--- src/rtl/obstacle_scroller.sv ---
// Scroll controller for the five pipe/coin slots: moves pipe X edges left each
// frame tick, recycles the leftmost slot to the right and rotates the ROM indices.

module obstacle_slot #(
    parameter int X_INIT  = 400,
    parameter int SPACING = 0,
    parameter int STEP    = 2
) (
    input  logic       clk,
    input  logic       rst_n,
    input  logic       restart,
    input  logic       advance,
    input  logic       recycle,
    input  logic [9:0] src,
    output logic [9:0] x
);
    localparam logic [9:0] INIT_W = 10'(X_INIT);
    localparam logic [9:0] SPC_W  = 10'(SPACING);
    localparam logic [9:0] STEP_W = 10'(STEP);

    // On recycle the slot takes its right neighbour's edge; the last slot
    // instead jumps one spacing past its own position.
    always_ff @(posedge clk or negedge rst_n) begin
        if (!rst_n)       x <= INIT_W;
        else if (restart) x <= INIT_W;
        else if (advance) x <= (recycle ? src + SPC_W : x) - STEP_W;
    end
endmodule

module obstacle_scroller #(
    parameter int X_START      = 400,
    parameter int PIPE_SPACING = 150,
    parameter int STEP         = 2,
    parameter int PIPE_WIDTH   = 40
) (
    input  logic       clk,
    input  logic       rst_n,
    input  logic       tick,
    input  logic       run,
    input  logic       restart,
    input  logic [4:0] coin_hit,
    output logic [2:0] I,
    output logic [2:0] IC,
    output logic [9:0] XEdge0,
    output logic [9:0] XEdge1,
    output logic [9:0] XEdge2,
    output logic [9:0] XEdge3,
    output logic [9:0] XEdge4,
    output logic [4:0] coin_vis,
    output logic       pipe_passed,
    output logic [7:0] pass_count
);
    localparam int         NUM_SLOTS = 5;
    localparam logic [9:0] STEP_W    = 10'(STEP);

    if (STEP < 1 || PIPE_WIDTH < 1 || X_START + 4 * PIPE_SPACING > 1023) begin : g_bad_params
        $error("obstacle_scroller: illegal parameter set");
    end

    typedef enum logic [1:0] {IDLE, SCROLL, HALT} state_t;

    state_t                         state, state_nxt;
    logic [NUM_SLOTS-1:0][9:0]      xedge;
    logic                           advance, recycle, in_scroll;
    logic [4:0]                     coin_clr;

    function automatic logic [2:0] rot_next(input logic [2:0] v);
        return (v >= 3'd4) ? 3'd0 : v + 3'd1;
    endfunction

    assign in_scroll = (state == SCROLL);
    assign advance   = in_scroll && tick;
    assign recycle   = advance && (xedge[0] <= STEP_W);
    // Hits clear pre-shift slots, so the shift below moves them with their pipe.
    assign coin_clr  = in_scroll ? (coin_vis & ~coin_hit) : coin_vis;

    always_ff @(posedge clk or negedge rst_n) begin
        if (!rst_n) state <= IDLE;
        else        state <= state_nxt;
    end

    always_comb begin
        state_nxt = state;
        case (state)
            IDLE:    if (run)  state_nxt = SCROLL;
            SCROLL:  if (!run) state_nxt = HALT;
            HALT:    state_nxt = HALT;
            default: state_nxt = IDLE;
        endcase
        if (restart) state_nxt = IDLE;
    end

    for (genvar k = 0; k < NUM_SLOTS; k++) begin : g_slot
        logic [9:0] src;
        if (k == NUM_SLOTS - 1) begin : g_last
            assign src = xedge[k];
        end else begin : g_mid
            assign src = xedge[k+1];
        end
        obstacle_slot #(
            .X_INIT  (X_START + k * PIPE_SPACING),
            .SPACING ((k == NUM_SLOTS - 1) ? PIPE_SPACING : 0),
            .STEP    (STEP)
        ) u_slot (
            .clk     (clk),
            .rst_n   (rst_n),
            .restart (restart),
            .advance (advance),
            .recycle (recycle),
            .src     (src),
            .x       (xedge[k])
        );
    end

    always_ff @(posedge clk or negedge rst_n) begin
        if (!rst_n) begin
            I           <= 3'd0;
            IC          <= 3'd0;
            coin_vis    <= 5'b11111;
            pipe_passed <= 1'b0;
            pass_count  <= 8'd0;
        end else if (restart) begin
            I           <= 3'd0;
            IC          <= 3'd0;
            coin_vis    <= 5'b11111;
            pipe_passed <= 1'b0;
            pass_count  <= 8'd0;
        end else begin
            pipe_passed <= recycle;
            coin_vis    <= recycle ? {1'b1, coin_clr[4:1]} : coin_clr;
            if (recycle) begin
                I  <= rot_next(I);
                IC <= rot_next(IC);
                if (pass_count != 8'hFF) pass_count <= pass_count + 8'd1;
            end
        end
    end

    assign XEdge0 = xedge[0];
    assign XEdge1 = xedge[1];
    assign XEdge2 = xedge[2];
    assign XEdge3 = xedge[3];
    assign XEdge4 = xedge[4];
endmodule

--- config.mk ---
export PLATFORM = asap7
export DESIGN_NAME = obstacle_scroller
export DESIGN_NICKNAME = d
export VERILOG_FILES = /design/src/rtl/obstacle_scroller.sv
export SDC_FILE = /design/constraint.sdc
export NUM_CORES = 1
export LEC_CHECK = 0
export ABC_CLOCK_PERIOD_IN_PS = 500
export BUFFER_PORTS_ARGS = -buffer_cell BUFx2_ASAP7_75t_R
export CAP_MARGIN = 10
export CORE_MARGIN = 1.5
export CORE_UTILIZATION = 35
export CORNER = TC
export DETAILED_ROUTE_END_ITERATION = 8
export PLACE_DENSITY = 0.54
export SETUP_SLACK_MARGIN = 10.0
export SLEW_MARGIN = 10
export SYNTH_ARGS = -nofsm -noshare
export SYNTH_HDL_FRONTEND = slang
export SYNTH_SLANG_ARGS = --single-unit
export TNS_END_PERCENT = 5
--- constraint.sdc ---
# times in ps, capacitances in fF
create_clock -name clk -period 500 [get_ports clk]
set_input_delay 50 -clock clk [delete_from_list [all_inputs] [get_ports clk]]
set_output_delay 50 -clock clk [all_outputs]
set_load 1 [all_outputs]
# --- Yosys cells after proc, flatten, opt, wreduce, memory -nomap -nowiden ---
# Cells that the tools add are included.
classes:
  bitwise_logic: 2
  addsub: 9
  n_lt_le_gt_ge: 3
  eq_ne: 5
  n_reduce_logical: 9
  muxes: 32
op_table:
  columns: ["operator", "count"]
  rows:
  - ["$mux 10", 15]
  - ["$sub 10x2->10 const B", 5]
  - ["$mux 8", 3]
  - ["$mux 3", 6]
  - ["$mux 5", 3]
  - ["$add 10x8->10 const B", 1]
  - ["$le 10x2->1 const B", 1]
  - ["$add 8x1->8 const B", 1]
  - ["$ne 8x8->1 const B", 1]
  - ["$add 3x1->3 const B", 2]
  - ["$ge 3x3->1 const B", 2]
  - ["$mux 2", 3]
  - ["$ne 3x3->1 const B", 2]
  - ["$pmux 2 s3", 1]
  - ["$reduce_bool 2->1", 3]
  - ["$and 5x5->5", 1]
  - ["$not 5->5", 1]
  - ["$reduce_and 2->1", 2]
  - ["$reduce_bool 3->1", 1]
  - ["$eq 2x1->1 const B", 1]
  - ["$eq 2x2->1 const B", 1]
  - ["$logic_and 1x1->1", 2]
  - ["$logic_not 2->1", 1]
  - ["$mux 1", 1]
totals:
  elab_cells: 72
  output_inout_bits: 70
  regBits: 72

# --- Logic depth before layout (Yosys ltp) ---
depth:
  ltp_word: 7
  depth_mapped: 10

# --- Modules after synthesis ---
# From an unflattened synthesis, not the netlist that was laid out.
unflattened:
  cells_unflattened: 617
  hier_area_um2: 79.738
modules_own_cells:
  columns: ["module", "instances", "area_per_inst_um2", "seq_area_each_um2", "cells_each"]
  rows:
  - ["obstacle_scroller", 1, 18.400, 8.340, 127]
  - ["obstacle_slot at g_slot[4].u_slot", 1, 13.866, 3.791, 106]
  - ["obstacle_slot at g_slot[3].u_slot", 1, 12.160, 3.791, 97]
  - ["obstacle_slot at g_slot[0].u_slot", 1, 12.014, 3.791, 99]
  - ["obstacle_slot at g_slot[1].u_slot", 1, 11.737, 3.791, 97]
  - ["obstacle_slot at g_slot[2].u_slot", 1, 11.562, 3.791, 91]

# --- Worst setup path before layout ---
# Ideal clock, no wire load.
synth_timing:
  path_type: "register -> register"
  from: "reg g_slot[0].u_slot.x[4]"
  to: "reg g_slot[1].u_slot.x[9]"
  stages_incl_launch_ff: 10
  setup_time_ps: 19.2
  synth_period_minus_slack_ps: 366.4
  arrival_time_ps: 347.2
  slack_ps: 133.6
  t_required_ps: 480.8
  path_buffers: 2
  cell_sequence: "DFFASRHQNx1 > AND4x1 > BUFx6f > AND5x2 > BUFx12f > NAND3x1 > AOI22x1 > AND3x1 > AND3x1 > OA31x2"
synth_between:
  elab_chain_cells: 6
synth_lines:
  columns: ["element", "line_no", "text"]
  rows:
  - ["from (decl)", "15", "output logic [9:0] x"]
  - ["from (signal assigned)", "26", "else if (advance) x <= (recycle ? src + SPC_W : x) - STEP_W;"]
  - ["$le 10x2->1", "73", "assign recycle = advance && (xedge[0] <= STEP_W);"]
  - ["$logic_and 1x1->1", "73", null]
  - ["$mux 10", "26", null]
  - ["$sub 10x2->10", "26", null]
  - ["$mux 10", "26", null]
  - ["$mux 10", "25", "else if (restart) x <= INIT_W;"]
  - ["to (signal assigned)", "26", null]
  - ["to (decl)", "15", null]
# Every way passes these cells. The select of a mux whose other input is x is not followed.
# A chain may end at the register's enable or synchronous reset.

# --- Worst setup path after layout ---
layout_timing:
  from: "reg g_slot[0].u_slot.x[4]"
  to: "reg g_slot[4].u_slot.x[9]"
layout_between:
  elab_chain_cells: 6
layout_lines:
  columns: ["element", "line_no"]
  rows:
  - ["$le 10x2->1", "73"]
  - ["$logic_and 1x1->1", "73"]
  - ["$mux 10", "26"]
  - ["$sub 10x2->10", "26"]
  - ["$mux 10", "26"]
  - ["$mux 10", "25"]
  - ["to (signal assigned)", "26"]
  - ["to (decl)", "15"]
# Every way passes these cells. The select of a mux whose other input is x is not followed.

==> metrics.cfg <==
[outcome]
status=completed

[layout]
final_nets=660
drive_gt1_share_pct=32.31
syn2layout_area_growth_pct=16.26
insertedDiodeCount=0
utilization_pct=41.52

[clock_network]
cts_root_buffer=BUFx4
clk_latency_ps=63
cts_buffer_depth=2
numCtsBuffers=9
cts_setup_buffers=0
cts.htree.levels=3
hold_buffers=0
cts_tree=done
clock_sinks=67
clk_pin_slew_worst_paths_ps=22
cts_resized=0

[critical_path]
r2r_slack_ps=48
crit_type=reg -> reg
regToRegStartpoint=g_slot[0].u_slot.x[4]
path_max_fanout=20
startpoint_type=register
required_ps=546
timing.rr.end=g_slot[4].u_slot.x[9]
end_kind=register
cp.arrival_ps=499
r2r_cells=8

[sta]
fmax_mhz=2211
maxSlewHeadroom_pct=41.75
period_share_pct=90.47
setup_viol=0
finalSetupTns_ps=0
period_minus_slack_ps=452.3
max_slew.worst_pin.slew_ps=186.4
rsz0062_at_grt=false
hold_viol=0
slew_violations=0
fin_worst_skew_ps=4.054
setup_slack_ps=47.67

[min_path]
whs_endpoint=state[0]
min-delay-start=run
whs_path_depth=2
worstHoldPathType=in -> reg

[synth]
ys_ff_latch=67
yosysSeqAreaShare_pct=36.92
post-synth-top-count-cell=INVx1
yosysUniqueCellTypes=42
ys.flop_type=DFFASRHQNx1
synth_xor_area_share_pct=5.362
synthAdderAreaFrac_pct=0
yosys.area_share.simple_pct=26.56
syn_inst=519
synth-compound-area-share_pct=22.28
ys_warn_count=1
synth.area.top_cells=DFFASRHQNx1, AO21x1, INVx1
yosys.area.top_type_share_pct=36.92
async_flop_share_pct=100.0
synth_comb_area_leader=simple AND/OR/NAND/NOR gates
ys_top_cells_by_count=INVx1, DFFASRHQNx1, AO21x1, NAND2x1, NOR2x1
syn_area_um2=68.79
synth_area_per_cell_um2=0.1325
yosys.area.top_type=DFFASRHQNx1

[floorplanning]
die_w_um=17.02
dieArea_um2=289.6
core_um2=192.6
die_h_um=17.02
start_util_pct=35.72
rows=51
io_pins=80

[global_route]
grt_pass1_vias=4875
overflow=0
grt_pass1_wl_um=2554
grt_start_max_net_pins=36
grt_usage_pct=6.990

[route]
drc=0
route.vias.total=5185
ant_nets=0
routed_wl_um=1640
drt_pass1_iterations=4
drtIter0Drc=100
vias_per_cell=6.868
drt-wirelength-per-cell_um=2.172

[flow_run]
maxCapViolations=0

[power_and_ir_drop]
p_leak_nw=67.83
pwr-share-comb_pct=17.2
power_frac_seq_pct=42.0
power.share.switching_pct=31.77
cellPowerDensity_mw_per_mm2=3515
power_mw=0.2811
p_switching_mw=0.08931
ir_drop_mv=1.084
pwr-share-clk_pct=40.7
p_int_mw=0.1917

[placement]
dpl.hpwl_um=1179
pre_cts_ws_ps=55.07
port_buffers=74
place_congestion=0.5706

## worst max-delay path by stage
stage                               start                     to  slack [ps]
floorplan           g_slot[0].u_slot.x[4]  g_slot[1].u_slot.x[9]         134
global placement    g_slot[0].u_slot.x[4]  g_slot[4].u_slot.x[9]          64
detailed placement  g_slot[0].u_slot.x[4]  g_slot[4].u_slot.x[9]          55
CTS                 g_slot[0].u_slot.x[4]  g_slot[4].u_slot.x[9]          50
global route        g_slot[0].u_slot.x[4]  g_slot[4].u_slot.x[9]          34
finish              g_slot[0].u_slot.x[4]  g_slot[4].u_slot.x[9]          48
## area by class of cell
cell class / instances / area (um2)
Fill cell: 1040 / 112.6
Multi-Input combinational cell: 344 / 37.28
Sequential cell: 67 / 25.40
Timing Repair Buffer: 82 / 6.269
Inverter: 74 / 3.251
Tie cell: 72 / 3.149
Tap cell: 102 / 2.974
Clock buffer: 13 / 1.575
Clock inverter: 1 / 0.07290
## metal layers
metal,track usage [%],vias up,wire length (um)
M1,-,1933,-
M2,15.55,2939,659
M3,14.04,239,795
M4,1.952,74,116
M5,2.564,0,70
M6,0,0,0
M7,0,-,0
## placed cells by master (no fill, tap or decap), types with 2 or more instances in the layout
master | netlist | routed
BUFx2 | 24 | 75
INVx1 | 73 | 73
DFFASRHQNx1 | 67 | 67
TIEHIx1 | 1 | 67
AO21x1 | 45 | 45
NAND2x1 | 31 | 31
NOR2x1 | 29 | 29
AND2x2 | 28 | 28
OR3x1 | 28 | 28
OR2x2 | 21 | 21
AND3x1 | 19 | 19
OA21x2 | 19 | 19
XNOR2x2 | 14 | 14
AOI21x1 | 13 | 13
OA211x2 | 10 | 10
NAND3x1 | 9 | 9
XOR2x2 | 9 | 9
BUFx4 | 0 | 9
AND4x1 | 8 | 8
AO22x1 | 8 | 8
AOI22x1 | 8 | 8
AOI211x1 | 7 | 7
OAI21x1 | 6 | 6
OR4x1 | 5 | 5
TIELOx1 | 1 | 5
BUFx3 | 4 | 5
NOR3x1 | 4 | 4
AO221x1 | 4 | 4
AND5x2 | 3 | 3
OA31x2 | 3 | 3
OA22x2 | 3 | 3
AO32x1 | 3 | 3
BUFx6f | 2 | 3
BUFx10 | 0 | 2
## registers in the layout, indices dropped and copies added (netlist names)
| register | flops |
|---|---|
| I | 3 |
| IC | 3 |
| coin_vis | 5 |
| g_slot.u_slot.x | 45 |
| pass_count | 8 |
| pipe_passed | 1 |
| state | 2 |
## power by group through the flow
stage	registers [mW]	clock network [mW]	logic, mW
4_1_cts	0.118	0.117	0.0488
5_1_grt	0.118	0.122	0.0516
2_1_floorplan	0.121	0	0.0370
3_5_place_dp	0.122	0	0.0486
3_3_place_gp	0.122	0	0.0485
6_report	0.118	0.114	0.0484
## logic make-up (layout without fill, tap and decap cells)
group / Yosys count / after routing
AOI/OAI and AO/OA: 133 / 133
xor gates and xnor gates: 23 / 23
buffers and inverters: 106 / 170
DFF: 67 / 67
other: 2 / 72
and+or+nand+nor: 188 / 188
## worst max-delay path, stage by stage, from the launching register on
cell and delay, ps:
DFFASRHQNx1 73, AND4x1 67, AND5x2 90, BUFx3 44
NAND3x1 13, AO21x2 30, OR4x2 59, NAND3x1 22
AND3x2 31
## stage by stage
step                hold WS, ps  cells  instance area [um2]
finish                    5.722    755                79.97
global route            0.09663    755                79.97
CTS                       1.569    755                79.97
detailed placement        63.39    741                78.32
global placement          62.40    741                78.32
floorplan                 23.33    589                71.85
No activity file was read; power rests on OpenSTA's default activity.
